<file path="src/rtl/bridge_pkg.sv">
// Shared encodings for the AHB-Lite to APB bridge: FSM states and AHB bus constants.
package bridge_pkg;

    typedef enum logic [2:0] {
        ST_IDLE   = 3'd0,
        ST_LATCH  = 3'd1,
        ST_SETUP  = 3'd2,
        ST_ACCESS = 3'd3,
        ST_DONE   = 3'd4,
        ST_ERR1   = 3'd5,
        ST_ERR2   = 3'd6
    } state_t;

    localparam logic [1:0] HTRANS_NONSEQ = 2'b10;
    localparam logic [1:0] HTRANS_SEQ    = 2'b11;
    localparam logic [1:0] HRESP_OKAY    = 2'b00;
    localparam logic [1:0] HRESP_ERROR   = 2'b01;

    function automatic int idx_width(input int n);
        return (n > 1) ? $clog2(n) : 1;
    endfunction

endpackage

</file>
<file path="src/rtl/apb_addr_decode.sv">
// Base/size address decode: maps an AHB address onto one of NSLV equally sized APB slave regions.
module apb_addr_decode
    import bridge_pkg::*;
#(
    parameter int              AW        = 32,
    parameter int              NSLV      = 4,
    parameter int              SLV_AW    = 12,
    parameter logic [AW-1:0]   BASE_ADDR = 32'h8000_0000,
    parameter int              IW        = idx_width(NSLV)
) (
    input  logic [AW-1:0]   addr,
    output logic [NSLV-1:0] sel,
    output logic [IW-1:0]   idx,
    output logic            miss
);

    localparam logic [AW:0] LIMIT = (AW+1)'(NSLV) << SLV_AW;

    logic [AW-1:0] off;
    logic          hit;

    // Unsigned wrap makes addresses below BASE_ADDR land far above LIMIT.
    assign off  = addr - BASE_ADDR;
    assign hit  = {1'b0, off} < LIMIT;
    assign idx  = off[SLV_AW +: IW];
    assign miss = !hit;

    always_comb begin
        sel = '0;
        for (int k = 0; k < NSLV; k++) begin
            sel[k] = hit && (idx == IW'(k));
        end
    end

endmodule

</file>
<file path="src/rtl/ahb_apb_bridge_mslv.sv">
// AHB-Lite to multi-slave APB3 bridge with wait states, slave/decode errors and access timeout.
//  state  | meaning
//  IDLE   | ready for a new AHB transfer
//  LATCH  | AHB data phase, capture write data
//  SETUP  | APB setup phase, Pselx asserted
//  ACCESS | APB access phase, waiting for Pready
//  DONE   | OKAY response, can accept next transfer
//  ERR1   | first ERROR cycle, Hreadyout low
//  ERR2   | second ERROR cycle, can accept next transfer
module ahb_apb_bridge_mslv
    import bridge_pkg::*;
#(
    parameter int            DW        = 32,
    parameter int            AW        = 32,
    parameter int            NSLV      = 4,
    parameter int            SLV_AW    = 12,
    parameter logic [AW-1:0] BASE_ADDR = 32'h8000_0000,
    parameter int            TIMEOUT   = 0
) (
    input  logic               Hclk,
    input  logic               Hreset,
    input  logic               Hreadyin,
    input  logic [1:0]         Htrans,
    input  logic               Hwrite,
    input  logic [AW-1:0]      Haddr,
    input  logic [DW-1:0]      Hwdata,
    output logic               Hreadyout,
    output logic [1:0]         Hresp,
    output logic [DW-1:0]      Hrdata,
    output logic [NSLV-1:0]    Pselx,
    output logic               Penable,
    output logic               Pwrite,
    output logic [AW-1:0]      Paddr,
    output logic [DW-1:0]      Pwdata,
    input  logic [NSLV*DW-1:0] Prdata,
    input  logic [NSLV-1:0]    Pready,
    input  logic [NSLV-1:0]    Pslverr
);

    localparam int IW = idx_width(NSLV);
    localparam int TW = (TIMEOUT > 1) ? $clog2(TIMEOUT) : 1;

    state_t          state_q, state_d;
    logic [NSLV-1:0] dec_sel, sel_q;
    logic [IW-1:0]   dec_idx, idx_q;
    logic            dec_miss;
    logic            accept;
    logic            prdy, perr;
    logic [DW-1:0]   prd;
    logic [TW-1:0]   tmo_cnt;
    logic            tmo_hit;

    apb_addr_decode #(
        .AW        (AW),
        .NSLV      (NSLV),
        .SLV_AW    (SLV_AW),
        .BASE_ADDR (BASE_ADDR),
        .IW        (IW)
    ) u_dec (
        .addr (Haddr),
        .sel  (dec_sel),
        .idx  (dec_idx),
        .miss (dec_miss)
    );

    // Hreadyout is high exactly in IDLE/DONE/ERR2, so it doubles as the accept window.
    assign accept = Hreadyin && Hreadyout &&
                    ((Htrans == HTRANS_NONSEQ) || (Htrans == HTRANS_SEQ));

    assign tmo_hit = (TIMEOUT != 0) && (tmo_cnt == TW'(TIMEOUT - 1));

    always_comb begin
        prdy = 1'b0;
        perr = 1'b0;
        prd  = '0;
        for (int k = 0; k < NSLV; k++) begin
            if (idx_q == IW'(k)) begin
                prdy = Pready[k];
                perr = Pslverr[k];
                prd  = Prdata[k*DW +: DW];
            end
        end
    end

    always_ff @(posedge Hclk) begin
        if (Hreset) state_q <= ST_IDLE;
        else        state_q <= state_d;
    end

    always_comb begin
        state_d = state_q;
        case (state_q)
            ST_IDLE, ST_DONE, ST_ERR2: begin
                if (accept) state_d = dec_miss ? ST_ERR1 : ST_LATCH;
                else        state_d = ST_IDLE;
            end
            ST_LATCH:  state_d = ST_SETUP;
            ST_SETUP:  state_d = ST_ACCESS;
            ST_ACCESS: begin
                if (prdy)         state_d = perr ? ST_ERR1 : ST_DONE;
                else if (tmo_hit) state_d = ST_ERR1;
            end
            ST_ERR1:   state_d = ST_ERR2;
            default:   state_d = ST_IDLE;
        endcase
    end

    always_ff @(posedge Hclk) begin
        if (Hreset) begin
            Hreadyout <= 1'b1;
            Hresp     <= HRESP_OKAY;
            Hrdata    <= '0;
            Pselx     <= '0;
            Penable   <= 1'b0;
            Pwrite    <= 1'b0;
            Paddr     <= '0;
            Pwdata    <= '0;
            sel_q     <= '0;
            idx_q     <= '0;
            tmo_cnt   <= '0;
        end else begin
            Hreadyout <= (state_d == ST_IDLE) || (state_d == ST_DONE) || (state_d == ST_ERR2);
            Hresp     <= ((state_d == ST_ERR1) || (state_d == ST_ERR2)) ? HRESP_ERROR : HRESP_OKAY;
            Pselx     <= ((state_d == ST_SETUP) || (state_d == ST_ACCESS)) ? sel_q : '0;
            Penable   <= (state_d == ST_ACCESS);

            if (accept) begin
                Paddr  <= Haddr;
                Pwrite <= Hwrite;
                sel_q  <= dec_sel;
                idx_q  <= dec_idx;
            end

            if ((state_q == ST_LATCH) && Pwrite) Pwdata <= Hwdata;

            if ((state_q == ST_ACCESS) && prdy && !perr && !Pwrite) Hrdata <= prd;

            if (state_q == ST_SETUP)       tmo_cnt <= '0;
            else if (state_q == ST_ACCESS) tmo_cnt <= tmo_cnt + 1'b1;
        end
    end

endmodule

</file>
<file path="config.mk">
export PLATFORM = asap7
export DESIGN_NAME = ahb_apb_bridge_mslv
export DESIGN_NICKNAME = d
export VERILOG_FILES = /design/src/rtl/bridge_pkg.sv /design/src/rtl/apb_addr_decode.sv /design/src/rtl/ahb_apb_bridge_mslv.sv
export SDC_FILE = /design/constraint.sdc
export NUM_CORES = 1
export LEC_CHECK = 0
export ABC_CLOCK_PERIOD_IN_PS = 350
export BUFFER_PORTS_ARGS = -buffer_cell BUFx3_ASAP7_75t_R
export CAP_MARGIN = 25
export CORE_ASPECT_RATIO = 1.75
export CORE_MARGIN = 1
export CORE_UTILIZATION = 53
export CORNER = BC
export CTS_CLUSTER_DIAMETER = 50
export DETAILED_ROUTE_END_ITERATION = 16
export GPL_ROUTABILITY_DRIVEN = 0
export MAX_ROUTING_LAYER = M5
export PLACE_DENSITY_LB_ADDON = 0.08
export SLEW_MARGIN = 10
export SYNTH_ARGS = -nofsm -noshare
export SYNTH_HDL_FRONTEND = slang
export SYNTH_SLANG_ARGS = --single-unit
export TNS_END_PERCENT = 1
</file>
<file path="constraint.sdc">
# times in ps, capacitances in fF
create_clock -name Hclk -period 350 [get_ports Hclk]
set_input_delay 70 -clock Hclk [delete_from_list [all_inputs] [get_ports Hclk]]
set_output_delay 70 -clock Hclk [all_outputs]
set_load 10 [all_outputs]
</file>
==> results of run 1 <==
## Yosys cell counts
master    instances
INVx1           144
DFFHQNx1        111
OA211x2         100
NAND2x1          87
OR2x2            84
OAI21x1          65
BUFx2            48
AO21x1           35
OR5x1            34
BUFx3            13
AOI21x1           6
NOR2x1            6
OA21x2            5
OR3x1             5
AND2x2            4
BUFx6f            4
OR4x1             4
AND3x1            3
OR4x2             2
AO221x2           1
AOI211x1          1
INVx2             1
NAND3x1           1
NOR2x2            1
NOR3x2            1
TIELOx1           1
## kinds of logic (layout without fill, tap and decap cells)
group	after synthesis	in the layout	share of synthesized area, %
AND/OR/NAND/NOR	232	232	24.3
AO/OA/AOI/OAI	213	213	26.6
buffers and inverters	210	482	12.9
flip-flops	111	111	36.1
other	1	1	0.0488
## placed cells by master (no fill, tap or decap), drive strengths merged
cell,n
BUF,332
INV,149
DFFHQN,111
OA211,100
NAND2,87
OR2,84
OAI21,65
AO21,35
OR5,34
NOR2,7
AOI21,6
OR4,6
OA21,5
OR3,5
AND2,4
AND3,3
NAND3,1
NOR3,1
AO221,1
AOI211,1
TIELO,1
CKINVDC,1
## layout make-up
class / instances / share of cell area (%)
Timing Repair Buffer: 321 / 23.9
Clock buffer: 11 / 1.07
Multi-Input combinational cell: 445 / 38.6
Clock inverter: 5 / 0.567
Sequential cell: 111 / 27.4
Inverter: 145 / 5.38
Tie cell: 1 / 0.0370
Tap cell: 126 / 3.11
## worst max path at each step
stage	cells past startpoint	start	end
2_1_floorplan	5	Haddr[30]	sel_q[0]
3_3_place_gp	4	Paddr[12]	Hrdata[17]
3_5_place_dp	4	Paddr[12]	Hrdata[20]
4_1_cts	4	Paddr[12]	Hrdata[20]
5_1_grt	5	Paddr[12]	Hrdata[25]
6_report	4	Paddr[12]	Hrdata[25]
## power groups by stage
stage | sequential (uW) | clock [uW] | combinational, uW
5_1_grt | 523 | 283 | 361
6_report | 521 | 267 | 348
3_3_place_gp | 541 | 0 | 346
2_1_floorplan | 537 | 0 | 244
4_1_cts | 521 | 270 | 348
3_5_place_dp | 541 | 0 | 348
## state kept, by name, summed over array words and instances (netlist names)
register	cells
sel_q	4
Hrdata	32
Paddr	32
Pselx	4
Pwrite	1
state_q	3
Hreadyout	1
Penable	1
Pwdata	32
Hresp	1
## through the flow
step,instance area [um^2],worst slack [ps],hold slack (ps)
finish,118,50.8,33.9
CTS,118,52.1,33.2
floorplan,89.6,128,35.3
global route,118,37.0,32.4
global placement,116,59.4,36.1
detailed placement,116,59.4,36.3
## metal layers
metal | up-vias | wire, um
M5 | 0 | 170
M6 | 0 | 0
M1 | 3065 | -
M4 | 161 | 266
M7 | - | 0
M3 | 487 | 995
M2 | 3729 | 731
==> impl_metrics.env, run 1 <==
export IMPL_drt_wl_total_mm=2.16
export IMPL_cp_required_ps=390
export IMPL_hold_start="sel_q[3]"
export IMPL_fin_cells=1165
export IMPL_grt_max_degree=97
export IMPL_core_area_um2=166
export IMPL_post_synth_top_area_cell="DFFHQNx1"
export IMPL_min_period_ps=299
export IMPL_syn_inst=767
export IMPL_relSlewSlack_pct=45.8
export IMPL_grt_util_m3_pct=22.1
export IMPL_area_growth_pct=32.0
export IMPL_htree_levels=3
export IMPL_critPathMaxFanout=34
export IMPL_hold_path_depth=1
export IMPL_ys_top_cells_by_area="DFFHQNx1 36%, OA211x2 13%, NAND2x1 8.5%"
export IMPL_post_route_period_util_pct=85.5
export IMPL_drt_vias_per_instance=6.39
export IMPL_rrSetupSlack_ps=51
export IMPL_p_clk_share_pct=23.5
export IMPL_first_pass_iters=2
export IMPL_gr_usage_m2_pct=22.7
export IMPL_overflow=0
export IMPL_fillers=968
export IMPL_status="finished, final reports clean"
export IMPL_netSwitchingPower_uw=368
export IMPL_grt_pass1_vias=7095
export IMPL_fin_tns_setup_ps=0
export IMPL_numCtsBuffers=9
export IMPL_sw_frac_of_total_pct=32.4
export IMPL_ant_nets=0
export IMPL_rsz0062_at_grt="no"
export IMPL_start_util_pct=53.9
export IMPL_clk_pin_slew_worst_paths_ps=23
export IMPL_hold_violations=0
export IMPL_grt_use_total_pct=15.0
export IMPL_dieArea_um2=227
export IMPL_p_int_uw=768
export IMPL_finalNetCount=1240
export IMPL_slowest_stage="NOR3x2"
export IMPL_skew_ps=4.44
export IMPL_fin_util_pct=71.1
export IMPL_cp_start_kind="flop"
export IMPL_worstSkewPairLatency_ps=52
export IMPL_drv_slew=0
export IMPL_drive_above_1_share_pct=51.8
export IMPL_cts_setup_buffers=0
export IMPL_r2r_start="Paddr[12]"
export IMPL_multiInputGateArea_um2=45.6
export IMPL_max_cap_violations=0
export IMPL_worstPathArrival_ps=339
export IMPL_totalPowerFinal_uw=1140
export IMPL_row_count=63
export IMPL_synth_warnings=1
export IMPL_numPortBuffers=308
export IMPL_ys_seq_area_share_pct=36.1
export IMPL_power_density_nw_per_um2=9610
export IMPL_synth_cell_type_count=26
export IMPL_diodes=0
export IMPL_end_kind="flop"
export IMPL_cp_slowest_stage_delay_ps=81
export IMPL_drt_initial_drc_count=186
export IMPL_synth_area_um2=89.6
export IMPL_path_cells="OA211x2 -> NOR2x2 -> NOR3x2 -> OAI21x1"
export IMPL_post_cts_resized=0
export IMPL_hold_path_end="Pselx[3]"
export IMPL_dr_total_vias=7442
export IMPL_seqPwrFrac_pct=45.9
export IMPL_die_w_um=11.8
export IMPL_path_class="flop to flop"
export IMPL_crit_family="simple AND/OR/NAND/NOR gates"
export IMPL_min_path_type="flop to flop"
export IMPL_power_frac_comb_pct=30.6
export IMPL_synth_avg_cell_area_um2=0.117
export IMPL_setup_viol=0
export IMPL_grt_first_pass_wirelength_mm=3.38
export IMPL_timing_rr_end="Hrdata[25]"
export IMPL_tightest_slew_ps=174
export IMPL_cts_buffer_depth=2
export IMPL_cts_hold_buf=0
export IMPL_syn_nets=973
export IMPL_dp_hpwl_mm=1.69
export IMPL_synth_top_area_share_pct=36.1
export IMPL_ios=311
export IMPL_use_m4_pct=6.36
export IMPL_place_inst=1149
export IMPL_ys_seq_elements=111
export IMPL_reg2regPathDepth=4
export IMPL_cts_sinks=111
export IMPL_ir_drop_mv=5.88
export IMPL_drcViolationCount=0
export IMPL_seqCellArea_um2=32.4
export IMPL_fmax_ghz=3.34
export IMPL_cts_tree="built"
export IMPL_leakage_uw=0.0808
export IMPL_grt_busiest_layer="M2"
export IMPL_path_buf_inv=0
export IMPL_die_h_um=19.2
export IMPL_wl_per_cell_um=1.86
export IMPL_cts_root_buf="BUFx4"
Power figures use the tool's default switching activity.
==> inputs of run 2 (changes only) <==
--- a/config.mk
+++ b/config.mk
@@ -16,7 +16,8 @@
 export DETAILED_ROUTE_END_ITERATION = 16
 export GPL_ROUTABILITY_DRIVEN = 0
 export MAX_ROUTING_LAYER = M5
-export PLACE_DENSITY_LB_ADDON = 0.08
+export PLACE_DENSITY = 0.95
+export RECOVER_POWER = 100
 export SLEW_MARGIN = 10
 export SYNTH_ARGS = -nofsm -noshare
 export SYNTH_HDL_FRONTEND = slang
==> run 2 against run 1 <==
Sequential power about the same. Cell count about the same. Global-route usage up 0.17 points. Sequential share of layout area rose by 0.32 points. Register-to-register slack better by 2 ps. Core utilization is 0.84 points lower. Routed wire length grew 1.5%. Clock-buffer cell count is 3 higher. Largest power group unchanged. Highest routed layer unchanged.
==> impl_metrics.env, run 2 (same netlist as run 1, synthesis figures left out) <==
export IMPL_grt_max_degree=98
export IMPL_drt_vias_per_instance=6.38
export IMPL_diodes=0
export IMPL_post_cts_resized=0
export IMPL_mostFrequentLayoutCell="BUFx3"
export IMPL_max_cap_violations=0
export IMPL_first_pass_iters=4
export IMPL_die_h_um=19.2
export IMPL_tightest_slew_ps=238
export IMPL_hold_violations=0
export IMPL_dr_total_vias=7432
export IMPL_post_route_period_util_pct=85.4
export IMPL_fin_tns_setup_ps=0
export IMPL_area_growth_pct=30.5
export IMPL_drt_initial_drc_count=231
export IMPL_ant_nets=0
export IMPL_reg_largest_list="Hrdata (32), Paddr (32), Pwdata (32)"
export IMPL_drt_wl_total_mm=2.20
export IMPL_rsz0062_at_grt="no"
export IMPL_ios=311
export IMPL_row_count=63
export IMPL_grt_first_pass_wirelength_mm=3.46
export IMPL_drcViolationCount=0
export IMPL_dieArea_um2=227
export IMPL_worstSkewPairLatency_ps=50
export IMPL_cts_setup_buffers=0
export IMPL_path_class="flop to output pin"
export IMPL_final_cell_mix="208 x BUFx3, 144 x INVx1, 111 x DFFHQNx1, 111 x BUFx2, 100 x OA211x2"
export IMPL_cts_root_buf="BUFx4"
export IMPL_fmax_ghz=3.35
export IMPL_critPathMaxFanout=20
export IMPL_worstPathArrival_ps=229
export IMPL_setup_viol=0
export IMPL_cts_hold_buf=0
export IMPL_status="finished, final reports clean"
export IMPL_clk_pin_slew_worst_paths_ps=24
export IMPL_core_area_um2=166
export IMPL_wl_per_cell_um=1.89
export IMPL_min_path_type="flop to flop"
export IMPL_htree_levels=3
export IMPL_finalNetCount=1239
export IMPL_grt_pass1_vias=7392
export IMPL_cp_slowest_stage_delay_ps=63
export IMPL_whs_ps=34.0
export IMPL_ir_drop_mv=6.00
export IMPL_cts_tree="built"
export IMPL_die_w_um=11.8
export IMPL_dp_hpwl_mm=1.74
export IMPL_cp_required_ps=280
export IMPL_fin_cells=1164
export IMPL_cp_start_kind="flop"
export IMPL_numPortBuffers=308
export IMPL_cts_buffer_depth=2
export IMPL_min_period_ps=299
export IMPL_place_inst=1148
export IMPL_power_density_nw_per_um2=10200
export IMPL_rrSetupSlack_ps=52
export IMPL_skew_ps=3.83
export IMPL_cts_sinks=111
export IMPL_relSlewSlack_pct=25.6
export IMPL_numCtsBuffers=9
export IMPL_fin_util_pct=70.3
export IMPL_grt_use_total_pct=15.2
export IMPL_overflow=0
export IMPL_end_kind="output pin"
export IMPL_leakage_uw=0.0776
export IMPL_drv_slew=0
export IMPL_start_util_pct=53.9
export IMPL_slowest_stage="DFFHQNx1"
export IMPL_path_cells="INVx2 -> BUFx6f -> BUFx3"
export IMPL_drive_above_1_share_pct=51.6
-- run 2: cell type report --
class                   count  area, um^2
multi-input cells         445        45.6
well taps                 126        3.67
flip-flops and latches    111        32.4
inverters                 145        6.36
fillers                   943        49.4
tie cells                   1      0.0437
repair buffers            320        26.5
clock inverters             2       0.175
clock buffers              14        2.13
-- run 2: through the flow --
stage,setup slack (ps),area (um^2),total power [uW]
floorplan,128,89.6,780
global placement,69.5,116,885
detailed placement,66.4,116,889
CTS,57.2,118,1200
global route,38.5,117,1220
finish,51.1,117,1190
-- run 2: metal layers --
layer | vias to the layer above | wire (um) | GRT usage (%)
M7 | - | 0 | -
M6 | 0 | 0 | -
M5 | 0 | 178 | 6.04
M4 | 164 | 233 | 4.39
M3 | 501 | 1070 | 23.5
M2 | 3704 | 717 | 23.2
M1 | 3063 | - | -
-- run 2: worst max-delay path, delay by kind of cell (launching register included) --
kind                   cells  cell delay, ps
buffers and inverters      3             102
DFF                        1              63
-- run 2: power breakdown --
group          total [uW]  switching [uW]  leakage (uW)  internal (uW)
clock                 325             160       0.00200            165
sequential            521            14.5        0.0182            506
combinational         342             185        0.0575            157
total                1190             360        0.0776            829
-- run 2: worst paths after layout --
kind                            startpoint          to  depth (start not counted)
worst max-delay path             Paddr[13]   Paddr[13]                          3
worst min-delay path              sel_q[0]    Pselx[0]                          1
worst max register to register   Paddr[12]  Hrdata[23]                          4
worst min register to register    sel_q[0]    Pselx[0]                          1
==> inputs of run 3 (changes only) <==
--- a/config.mk
+++ b/config.mk
@@ -6,17 +6,17 @@
 export NUM_CORES = 1
 export LEC_CHECK = 0
 export ABC_CLOCK_PERIOD_IN_PS = 350
-export BUFFER_PORTS_ARGS = -buffer_cell BUFx3_ASAP7_75t_R
 export CAP_MARGIN = 25
-export CORE_ASPECT_RATIO = 1.75
+export CORE_ASPECT_RATIO = 1.1
 export CORE_MARGIN = 1
-export CORE_UTILIZATION = 53
+export CORE_UTILIZATION = 60
 export CORNER = BC
 export CTS_CLUSTER_DIAMETER = 50
 export DETAILED_ROUTE_END_ITERATION = 16
+export DONT_BUFFER_PORTS = 1
 export GPL_ROUTABILITY_DRIVEN = 0
 export MAX_ROUTING_LAYER = M5
-export PLACE_DENSITY = 0.95
+export PLACE_DENSITY = 0.89
 export RECOVER_POWER = 100
 export SLEW_MARGIN = 10
 export SYNTH_ARGS = -nofsm -noshare
==> run 3 against run 2 <==
First-iteration DRC count down 14%. Via count is 15% lower. Largest cell class unchanged. Non-clock buffer count is 306 lower. Sequential cell count did not move. Maximum frequency down 3.2%. Sequential power hardly changed. Die area shrank 11%. Critical endpoint unchanged.
==> impl_metrics.env, run 3 (same netlist as run 1, synthesis figures left out) <==
export IMPL_drive_above_1_share_pct=31.3
export IMPL_worstSkewPairLatency_ps=50
export IMPL_min_path_type="input pin to flop"
export IMPL_cts_root_buf="BUFx4"
export IMPL_path_class="flop to output pin"
export IMPL_ant_nets=0
export IMPL_cts_sinks=111
export IMPL_netSwitchingPower_uw=346
export IMPL_cts_setup_buffers=0
export IMPL_grt_pass1_vias=6153
export IMPL_numCtsBuffers=9
export IMPL_cp_start_kind="flop"
export IMPL_skew_ps=3.97
export IMPL_dr_total_vias=6353
export IMPL_sw_frac_of_total_pct=33.2
export IMPL_fmax_ghz=3.24
export IMPL_relSlewSlack_pct=38.9
export IMPL_drcViolationCount=0
export IMPL_drv_slew=0
export IMPL_min_period_ps=309
export IMPL_cp_required_ps=280
export IMPL_leakage_uw=0.0573
export IMPL_cts_hold_buf=0
export IMPL_core_area_um2=147
export IMPL_power_density_nw_per_um2=11500
export IMPL_worstPathArrival_ps=239
export IMPL_end_kind="output pin"
export IMPL_grt_use_total_pct=14.8
export IMPL_mostFrequentLayoutCell="INVx1"
export IMPL_numPortBuffers=0
export IMPL_post_route_period_util_pct=88.2
export IMPL_rsz0062_at_grt="no"
export IMPL_grt_first_pass_wirelength_mm=2.96
export IMPL_tightest_slew_ps=195
export IMPL_area_growth_pct=1.24
export IMPL_dp_hpwl_mm=1.53
export IMPL_max_cap_violations=0
export IMPL_cts_tree="built"
export IMPL_drt_vias_per_instance=7.69
export IMPL_row_count=47
export IMPL_power_frac_comb_pct=23.5
export IMPL_cts_buffer_depth=2
export IMPL_die_w_um=13.7
export IMPL_reg_largest_list="Hrdata (32), Paddr (32), Pwdata (32)"
export IMPL_diodes=0
export IMPL_post_cts_resized=0
export IMPL_final_cell_mix="144 x INVx1, 110 x DFFHQNx1, 100 x OA211x2"
export IMPL_die_h_um=14.8
export IMPL_drt_initial_drc_count=198
export IMPL_critPathMaxFanout=33
export IMPL_fin_ws_ps=41.2
export IMPL_overflow=0
export IMPL_p_clk_share_pct=26.5
export IMPL_setup_viol=0
export IMPL_dpl_worst_slack_ps=81.9
export IMPL_clk_pin_slew_worst_paths_ps=25
export IMPL_seqPwrFrac_pct=50.0
export IMPL_ios=311
export IMPL_htree_levels=3
export IMPL_grt_max_degree=73
export IMPL_status="finished, final reports clean"
export IMPL_finalNetCount=933
export IMPL_drt_wl_total_mm=1.97
export IMPL_p_int_uw=696
export IMPL_dieArea_um2=202
export IMPL_ir_drop_mv=3.89
export IMPL_wl_per_cell_um=2.38
export IMPL_fin_tns_setup_ps=0
export IMPL_first_pass_iters=4
export IMPL_hold_violations=0
export IMPL_start_util_pct=60.8
==> run 3: worst max-delay path: stages (launching register included) <==
cell	delay, ps
DFFHQNx2	79
INVx2	17
BUFx2	79
==> run 3: per-stage QoR <==
step | instances | instance area [um^2] | power [uW] | hold WS (ps) | util [%]
floorplan | 767 | 89.6 | 780 | 35.3 | -
global placement | 810 | 88.4 | 780 | 36.1 | 60.0
detailed placement | 810 | 88.4 | 784 | 36.1 | 60.0
CTS | 826 | 90.9 | 1040 | 19.8 | 61.7
global route | 826 | 90.7 | 1070 | 16.3 | 61.6
finish | 826 | 90.7 | 1040 | 19.9 | 61.6
==> run 3: power by group through the flow <==
stage / Combinational [uW] / Sequential (uW) / Clock [uW]
floorplan: 244 / 537 / 0
global placement: 240 / 540 / 0
detailed placement: 243 / 541 / 0
CTS: 243 / 521 / 280
global route: 253 / 523 / 291
finish: 245 / 521 / 276
==> run 3: area by class of cell <==
cell class / instances / area (um^2)
fill: 739 / 56.6
clock buffer: 12 / 1.34
tap: 94 / 2.74
sequential: 111 / 32.4
timing repair buffer: 14 / 1.18
inverter: 145 / 6.36
multi-input combinational: 445 / 45.5
clock inverter: 4 / 1.11
tie: 1 / 0.0437
==> run 3: path summary, 6_finish.rpt <==
path                                start         end  slack, ps  cells after the start
worst max-delay path            Paddr[13]   Paddr[13]         41                      2
worst min-delay path               Hreset  state_q[1]         20                      1
worst max register to register  Paddr[12]   Hrdata[4]         55                      6
worst min register to register   sel_q[1]    Pselx[1]         34                      1
==> run 3: metal layers <==
metal / part of all wire (%) / global-route usage, % / wire, um
M7: 0 / - / 0
M5: 8.6 / 5.43 / 170
M4: 15 / 5.82 / 287
M3: 41 / 20.4 / 815
M2: 35 / 24.8 / 693
M6: 0 / - / 0
